`config.mk`:
```
export PLATFORM = ihp-sg13g2
export DESIGN_NAME = mem_port_arbiter
export DESIGN_NICKNAME = d
export VERILOG_FILES = /design/src/rtl/mem_port_arbiter.sv
export SDC_FILE = /design/constraint.sdc
export NUM_CORES = 1
export LEC_CHECK = 0
export ABC_AREA = 1
export BUFFER_PORTS_ARGS = -buffer_cell sg13g2_buf_1
export CAP_MARGIN = 20
export CORE_ASPECT_RATIO = 0.9
export CORE_MARGIN = 20
export CORE_UTILIZATION = 35
export CTS_CLUSTER_DIAMETER = 200
export CTS_CLUSTER_SIZE = 8
export DETAILED_ROUTE_END_ITERATION = 7
export PLACE_DENSITY = 0.89
export SETUP_SLACK_MARGIN = 0.2
export SLEW_MARGIN = 40
export SYNTH_ARGS = -nofsm -noshare
export SYNTH_HDL_FRONTEND = slang
export SYNTH_SLANG_ARGS = --single-unit
```
`constraint.sdc`:
```
create_clock -name clk -period 1.5 [get_ports clk]
set_clock_uncertainty 0.05 [all_clocks]
set_input_delay 0.075 -clock clk [delete_from_list [all_inputs] [get_ports clk]]
set_output_delay 0.075 -clock clk [all_outputs]
set_load 0.05 [all_outputs]
```
`src/rtl/mem_port_arbiter.sv`:
```
// Shares one single-port memory between instruction-fetch (I) and load/store (D) requesters.
// Steers 1-cycle read data back to the issuing port and answers misaligned D accesses with an error.
module mem_port_arbiter #(
    parameter int unsigned STARVE_LIMIT = 4
) (
    input  logic        clk,
    input  logic        reset,
    input  logic        i_req,
    input  logic [31:0] i_addr,
    output logic        i_gnt,
    output logic        i_rvalid,
    output logic [31:0] i_rdata,
    input  logic        d_req,
    input  logic        d_we,
    input  logic [2:0]  d_f3,
    input  logic [31:0] d_addr,
    input  logic [31:0] d_wdata,
    output logic        d_gnt,
    output logic        d_rvalid,
    output logic [31:0] d_rdata,
    output logic        d_err,
    output logic        mem_req,
    output logic        mem_we,
    output logic [2:0]  mem_f3,
    output logic [31:0] mem_addr,
    output logic [31:0] mem_wdata,
    input  logic [31:0] mem_rdata
);

    typedef enum logic [1:0] {OWN_NONE, OWN_I, OWN_D} owner_t;

    localparam logic [3:0] LIMIT = 4'(STARVE_LIMIT);

    owner_t     owner, owner_next;
    logic       err_pend, err_pend_next;
    logic [3:0] starve_cnt, starve_next;
    logic       mis, d_mem, i_win, d_win;

    always_ff @(posedge clk or posedge reset) begin
        if (reset) begin
            owner      <= OWN_NONE;
            err_pend   <= 1'b0;
            starve_cnt <= '0;
        end else begin
            owner      <= owner_next;
            err_pend   <= err_pend_next;
            starve_cnt <= starve_next;
        end
    end

    always_comb begin
        mis   = (d_f3[1:0] == 2'b10 && d_addr[1:0] != 2'b00) ||
                (d_f3[1:0] == 2'b01 && d_addr[0]);
        d_mem = d_req && !mis;
        // I also wins whenever D is absent or only erroring, since an error grant needs no memory slot
        i_win = i_req && (!d_mem || starve_cnt == LIMIT);
        d_win = d_mem && !i_win;

        i_gnt     = i_win;
        d_gnt     = d_win || (d_req && mis);
        mem_req   = i_win || d_win;
        mem_we    = d_win && d_we;
        mem_f3    = d_win ? d_f3 : 3'b010;
        mem_addr  = d_win ? d_addr : i_addr;
        mem_wdata = d_win ? d_wdata : '0;

        owner_next = OWN_NONE;
        if (i_win)
            owner_next = OWN_I;
        else if (d_win)
            owner_next = OWN_D;
        err_pend_next = d_req && mis;

        starve_next = starve_cnt;
        if (!i_req || i_win)
            starve_next = '0;
        else if (starve_cnt != LIMIT)
            starve_next = starve_cnt + 4'd1;
    end

    // Responses decode the registered owner so reset kills a pending response at once
    always_comb begin
        i_rvalid = (owner == OWN_I);
        i_rdata  = (owner == OWN_I) ? mem_rdata : '0;
        d_rvalid = (owner == OWN_D) || err_pend;
        d_err    = err_pend;
        d_rdata  = (owner == OWN_D) ? mem_rdata : '0;
    end

endmodule

```
# After elaboration in Yosys (flattened, before gate mapping)
# Index checks and enable logic that the tools add are counted.
[word_totals]
reg_bits = 7
inputBits = 136
output_inout_bits = 138
word_cells = 38
[classes]
add_sub_neg = 1
eq_ne = 6
muxes = 9
reduce_logical = 19
[op_table]
columns = ["cell", "count"]
rows = [
  ["two-way mux 32 bit", 4],
  ["two-way mux 4 bit", 2],
  ["logical AND 1 bit", 7],
  ["logical OR 1 bit", 6],
  ["adder 4 x 1 -> 4 bit, second input constant", 1],
  ["== test 2 x 1 -> 1 bit, second input constant", 2],
  ["== test 2 bit, second input constant", 2],
  ["== test 4 x 3 -> 1 bit, second input constant", 1],
  ["logical NOT 1 bit", 4],
  ["two-way mux 2 bit", 2],
  ["inequality test 4 x 3 -> 1 bit, second input constant", 1],
  ["nonzero test 2 bit", 2],
  ["two-way mux 3 bit", 1],
]

# Depth between registers and ports, before layout
[logic_depth]
depth_word = 12
mapped_depth = 9
depth_no_buf = 8

# Least setup slack after synthesis
# No wires, ideal clock.
[synth_timing]
path_type = "register to output"
from = "reg owner[0]"
to = "out i_rdata[10]"
arrival_ns = 1.194
t_required_ns = 1.375
path_slack_ns = 0.181
stages_incl_launch_ff = 6
n_path_buf = 1
cell_sequence = "dfrbpq_1 > inv_1 > nor2_1 > inv_1 > buf_1 > nor2_1"
[synth_via]
elab_chain_cells = 2
[synth_rtl]
columns = ["item", "line_no", "text"]
rows = [
  ["start: declaration", "34", "owner_t owner, owner_next;"],
  ["start signal: assignment", "45", "owner <= owner_next;"],
  ["== test 2 x 1 -> 1 bit", "-", ""],
  ["named net i_rvalid", "11", "output logic i_rvalid,"],
  ["two-way mux 32 bit", "84", "i_rdata = (owner == OWN_I) ? mem_rdata : '0;"],
  ["end: declaration", "12", "output logic [31:0] i_rdata,"],
]
# The timed path passes the listed nets, and every way through them passes these cells.

# Final worst setup path
[layout_timing]
from = "reg starve_cnt[1]"
to = "out mem_addr[3]"
[layout_via]
elab_chain_cells = 6
[layout_rtl]
columns = ["item", "line_no", "text"]
rows = [
  ["start: declaration", "36", "logic [3:0] starve_cnt, starve_next;"],
  ["start signal: assignment", "47", "starve_cnt <= starve_next;"],
  ["== test 4 x 3 -> 1 bit", "56", "i_win = i_req && (!d_mem || starve_cnt == LIMIT);"],
  ["logical OR 1 bit", "56", ""],
  ["logical AND 1 bit", "56", ""],
  ["logical NOT 1 bit", "57", "d_win = d_mem && !i_win;"],
  ["logical AND 1 bit", "57", ""],
  ["two-way mux 32 bit", "64", "mem_addr = d_win ? d_addr : i_addr;"],
  ["end: declaration", "25", "output logic [31:0] mem_addr,"],
]
# No other way between the ends.

==> reports/qor.csv <==
stage,metric,value,unit
layout,area grow syn2layout,126,%
timing,final critical-path required period,1.37,ns
clock_network,H-tree depth,1,
synth,"flops & latches, synth",7,
floorplan,Die ar.,0.0169,sq mm
hold_path,worst hold-check path type,input pin to register,
setup_path,critical path arrival,1.24,ns
clock_network,clock slew at reported path FFs,0.03,ns
synth,part of the Yosys area used for sequential elements,12.1,%
layout,final core occ,85.6,%
grt,initial antenna violation count,0,
power_and_ir_drop,clock network fraction of design power,7.0,%
layout,Nets,728,
power_and_ir_drop,Power Total,0.00167,W
clock_network,clock sink total,7,
timing,max-fanout violation count,0,
floorplan,core footprint,0.00747,sq mm
power_and_ir_drop,sw frac,48.3,%
synth,top_reg_cell synth,dfrbpq_1,
power_and_ir_drop,Comb pwr share,77.1,%
grt,grt total ovfl,0,
power_and_ir_drop,Worst IR Drop VDD,1.86,mV
floorplan,I/O pins,274,
run_status,status,"finished, final reports clean",
power_and_ir_drop,PD cells,262,mW/mm^2
timing,fmax,0.731,GHz
synth,Post-Syn Area per Cell,9.71,sq um
synth,Syn Inst Count,291,
grt,Tot GR Track Use,13.2,%
floorplan,Tap Count,0,
layout,ant diodes,0,
setup_path,slowest CP cell,dfrbpq_2,
routing,DRT antenna net count,0,
power_and_ir_drop,sequential share of power,15.8,%
floorplan,# rows,21,
setup_path,"slowest stage delay, CP",0.19,ns
layout,Reg area,347,sq um
timing,final period utilization,91.2,%
floorplan,die width,135,um
synth,distinct cell type count after synthesis,22,
timing,endpoints failing hold,0,
job,max cap viols,0,
layout,filler cell count,242,
timing,Final Setup Violations,0,
power_and_ir_drop,sw power,0.000807,W
layout,share of cells above drive strength 1,31.6,%
placement,dpl cells,578,
grt,global-route wire length before repair,23700,um
timing,max_slew headroom,89.8,%
clock_network,latest clock arrival within the worst-skew pair,0.16,ns
placement,DP HPWL,14700,um
synth,Ys Warns,1,
synth,Area contributors post-synth,"nand2_1 23%, nor2_1 17%, dfrbpq_1 12%",
synth,cell area after synthesis,0.00283,sq mm
layout,multi-input logic area,0.00201,sq mm
synth,Post-synth top cells,"91 x nand2_1, 66 x nor2_1, 38 x inv_1",
layout,Finished Layout Cells,591,
clock_network,TritonCTS clock tree,done,
power_and_ir_drop,internal power,0.000865,W
grt,vias in the first global route,2849,
synth,top-area cell type share of the netlist area,23.4,%
clock_network,CTS Hold Bufs,0,
placement,GPL Wtd Cong,0.664,
timing,Setup TNS Final,0,ns
setup_path,crit path cell chain,"inv_4, nand2_2, nor3_2, inv_2, o21ai_1, buf_8, buf_4, nand2_1, nand2_1, buf_8",
setup_path,Crit Path Max Fanout,7,
routing,Routed WL per cell,32.4,um
timing,"Slew Viols, Final",0,
floorplan,Die Span Y,125,um
timing,pin slew with the least headroom to its limit,0.256,ns
grt,largest net degree at the start of global routing,9,
placement,Port-buffer cells,273,
clock_network,Root Buffer,buf_4,
synth,"Net Count, Synth",427,
setup_path,Worst EP required,1.37,ns
clock_network,Clock Path Buffers,2,
setup_path,CP Launch Type,register,
routing,1st-pass router iterations,5,
setup_path,kind of critical path,register to primary output,
timing,RSZ-0062 raised after global routing,yes,
setup_path,CP endpoint kind,primary output,
routing,routed vias,3122,
synth,most frequent cell after synthesis,nand2_1,
synth,"area leader, netlist",nand2_1,
routing,vias per cell,5.28,
power_and_ir_drop,Leak,162,nW
routing,Iteration-0 DRC Markers,281,
floorplan,initial core utilization,37.8,%
clock_network,TritonCTS Buffers,3,
routing,Post-route DRC,0,
routing,final wirelength,19200,um
[final cells by class]
type	instances	share of cell area, %
Inverter	43	3.92
Multi-Input combinational cell	224	31.4
Clock buffer	3	0.681
Sequential cell	7	5.42
Clock inverter	1	0.0852
Timing Repair Buffer	313	58.5
[timing repair]
action | 4_1_cts | 5_1_grt
pin swaps | 4 | 4
gates resized for setup | 72 | 70
endpoints found under the setup margin | 66 | 80
setup buffers | 8 | 1
[metal layers]
metal	vias up	routed length, um	GRT usage, %	share of wire (%)
Metal5	-	37	0	0.19
Metal4	6	1720	1.11	9.0
Metal3	220	9300	22.2	49
Metal2	1461	8120	30.3	42
Metal1	1435	-	-	-
[state kept, by name, summed over array words and instances, names as in the netlist]
| name | flops |
|---|---|
| d_err | 1 |
| owner | 2 |
| starve_cnt | 4 |
[cell usage in the layout (no fill, tap or decap)]
cell type,synthesis,layout
dfrbpq_1,7,5
inv_4,2,2
nor3_2,1,1
buf_16,3,6
buf_1,6,212
inv_2,3,3
nor3_1,4,4
nor2_1,66,66
nand2b_1,3,3
a21oi_2,1,1
buf_8,7,70
nand3_1,1,1
nand2_1,91,59
buf_4,1,12
nand2_2,17,49
dfrbpq_2,0,2
nor2b_2,19,24
nor2_2,1,1
nor2b_1,15,10
o21ai_1,1,1
a21oi_1,2,2
xor2_1,2,2
inv_1,38,39
buf_2,0,16
[cells by family (layout without fill, tap and decap cells)]
group           Yosys count  count (layout)  synth area share, %
buf+inv                  60             360                 21.6
flops                     7               7                 12.1
xor+xnor                  2               2                 1.03
compound gates            4               4                 1.48
simple gates            218             218                 63.8
[path summary, 6_finish.rpt]
path / startpoint / endpoint / slack (ns) / cells after the start
setup / recovery: starve_cnt[1] / mem_addr[3] / 0.13 / 10
hold / removal: d_req / d_err / 0.09 / 3
setup reg to reg: starve_cnt[1] / owner[1] / 0.55 / 7
hold reg to reg: starve_cnt[0] / starve_cnt[0] / 0.33 / 2
max in group asynchronous: reset / starve_cnt[0] / 1.17 / 2
min in group asynchronous: reset / starve_cnt[1] / 0.21 / 2
[power groups by stage]
stage	Clock, W	Combinational (W)	Sequential, W
after global routing	0.000130	0.00133	0.000265
after global placement	0	0.00105	0.000267
after detailed placement	0	0.00107	0.000267
after floorplan	0	0.000656	0.000269
final	0.000118	0.00129	0.000265
after CTS	0.000123	0.00116	0.000265
[critical path: cells and delay by family, from the launching register on]
family / cells / cell delay, ns
DFF: 1 / 0.19
and+or+nand+nor: 4 / 0.33
AOI/OAI and AO/OA: 1 / 0.13
buffers and inverters: 5 / 0.44
[stage by stage]
step | worst slack [ns] | cell area (sq um) | hold slack [ns]
after floorplan | 0.181 | 2830 | 0.129
after global placement | 0.231 | 5520 | 0.227
after detailed placement | 0.164 | 5520 | 0.236
after CTS | 0.156 | 5980 | 0.0675
after global routing | 0.0466 | 6390 | 0.109
final | 0.132 | 6390 | 0.0928
(Power assumes the default switching activity.)
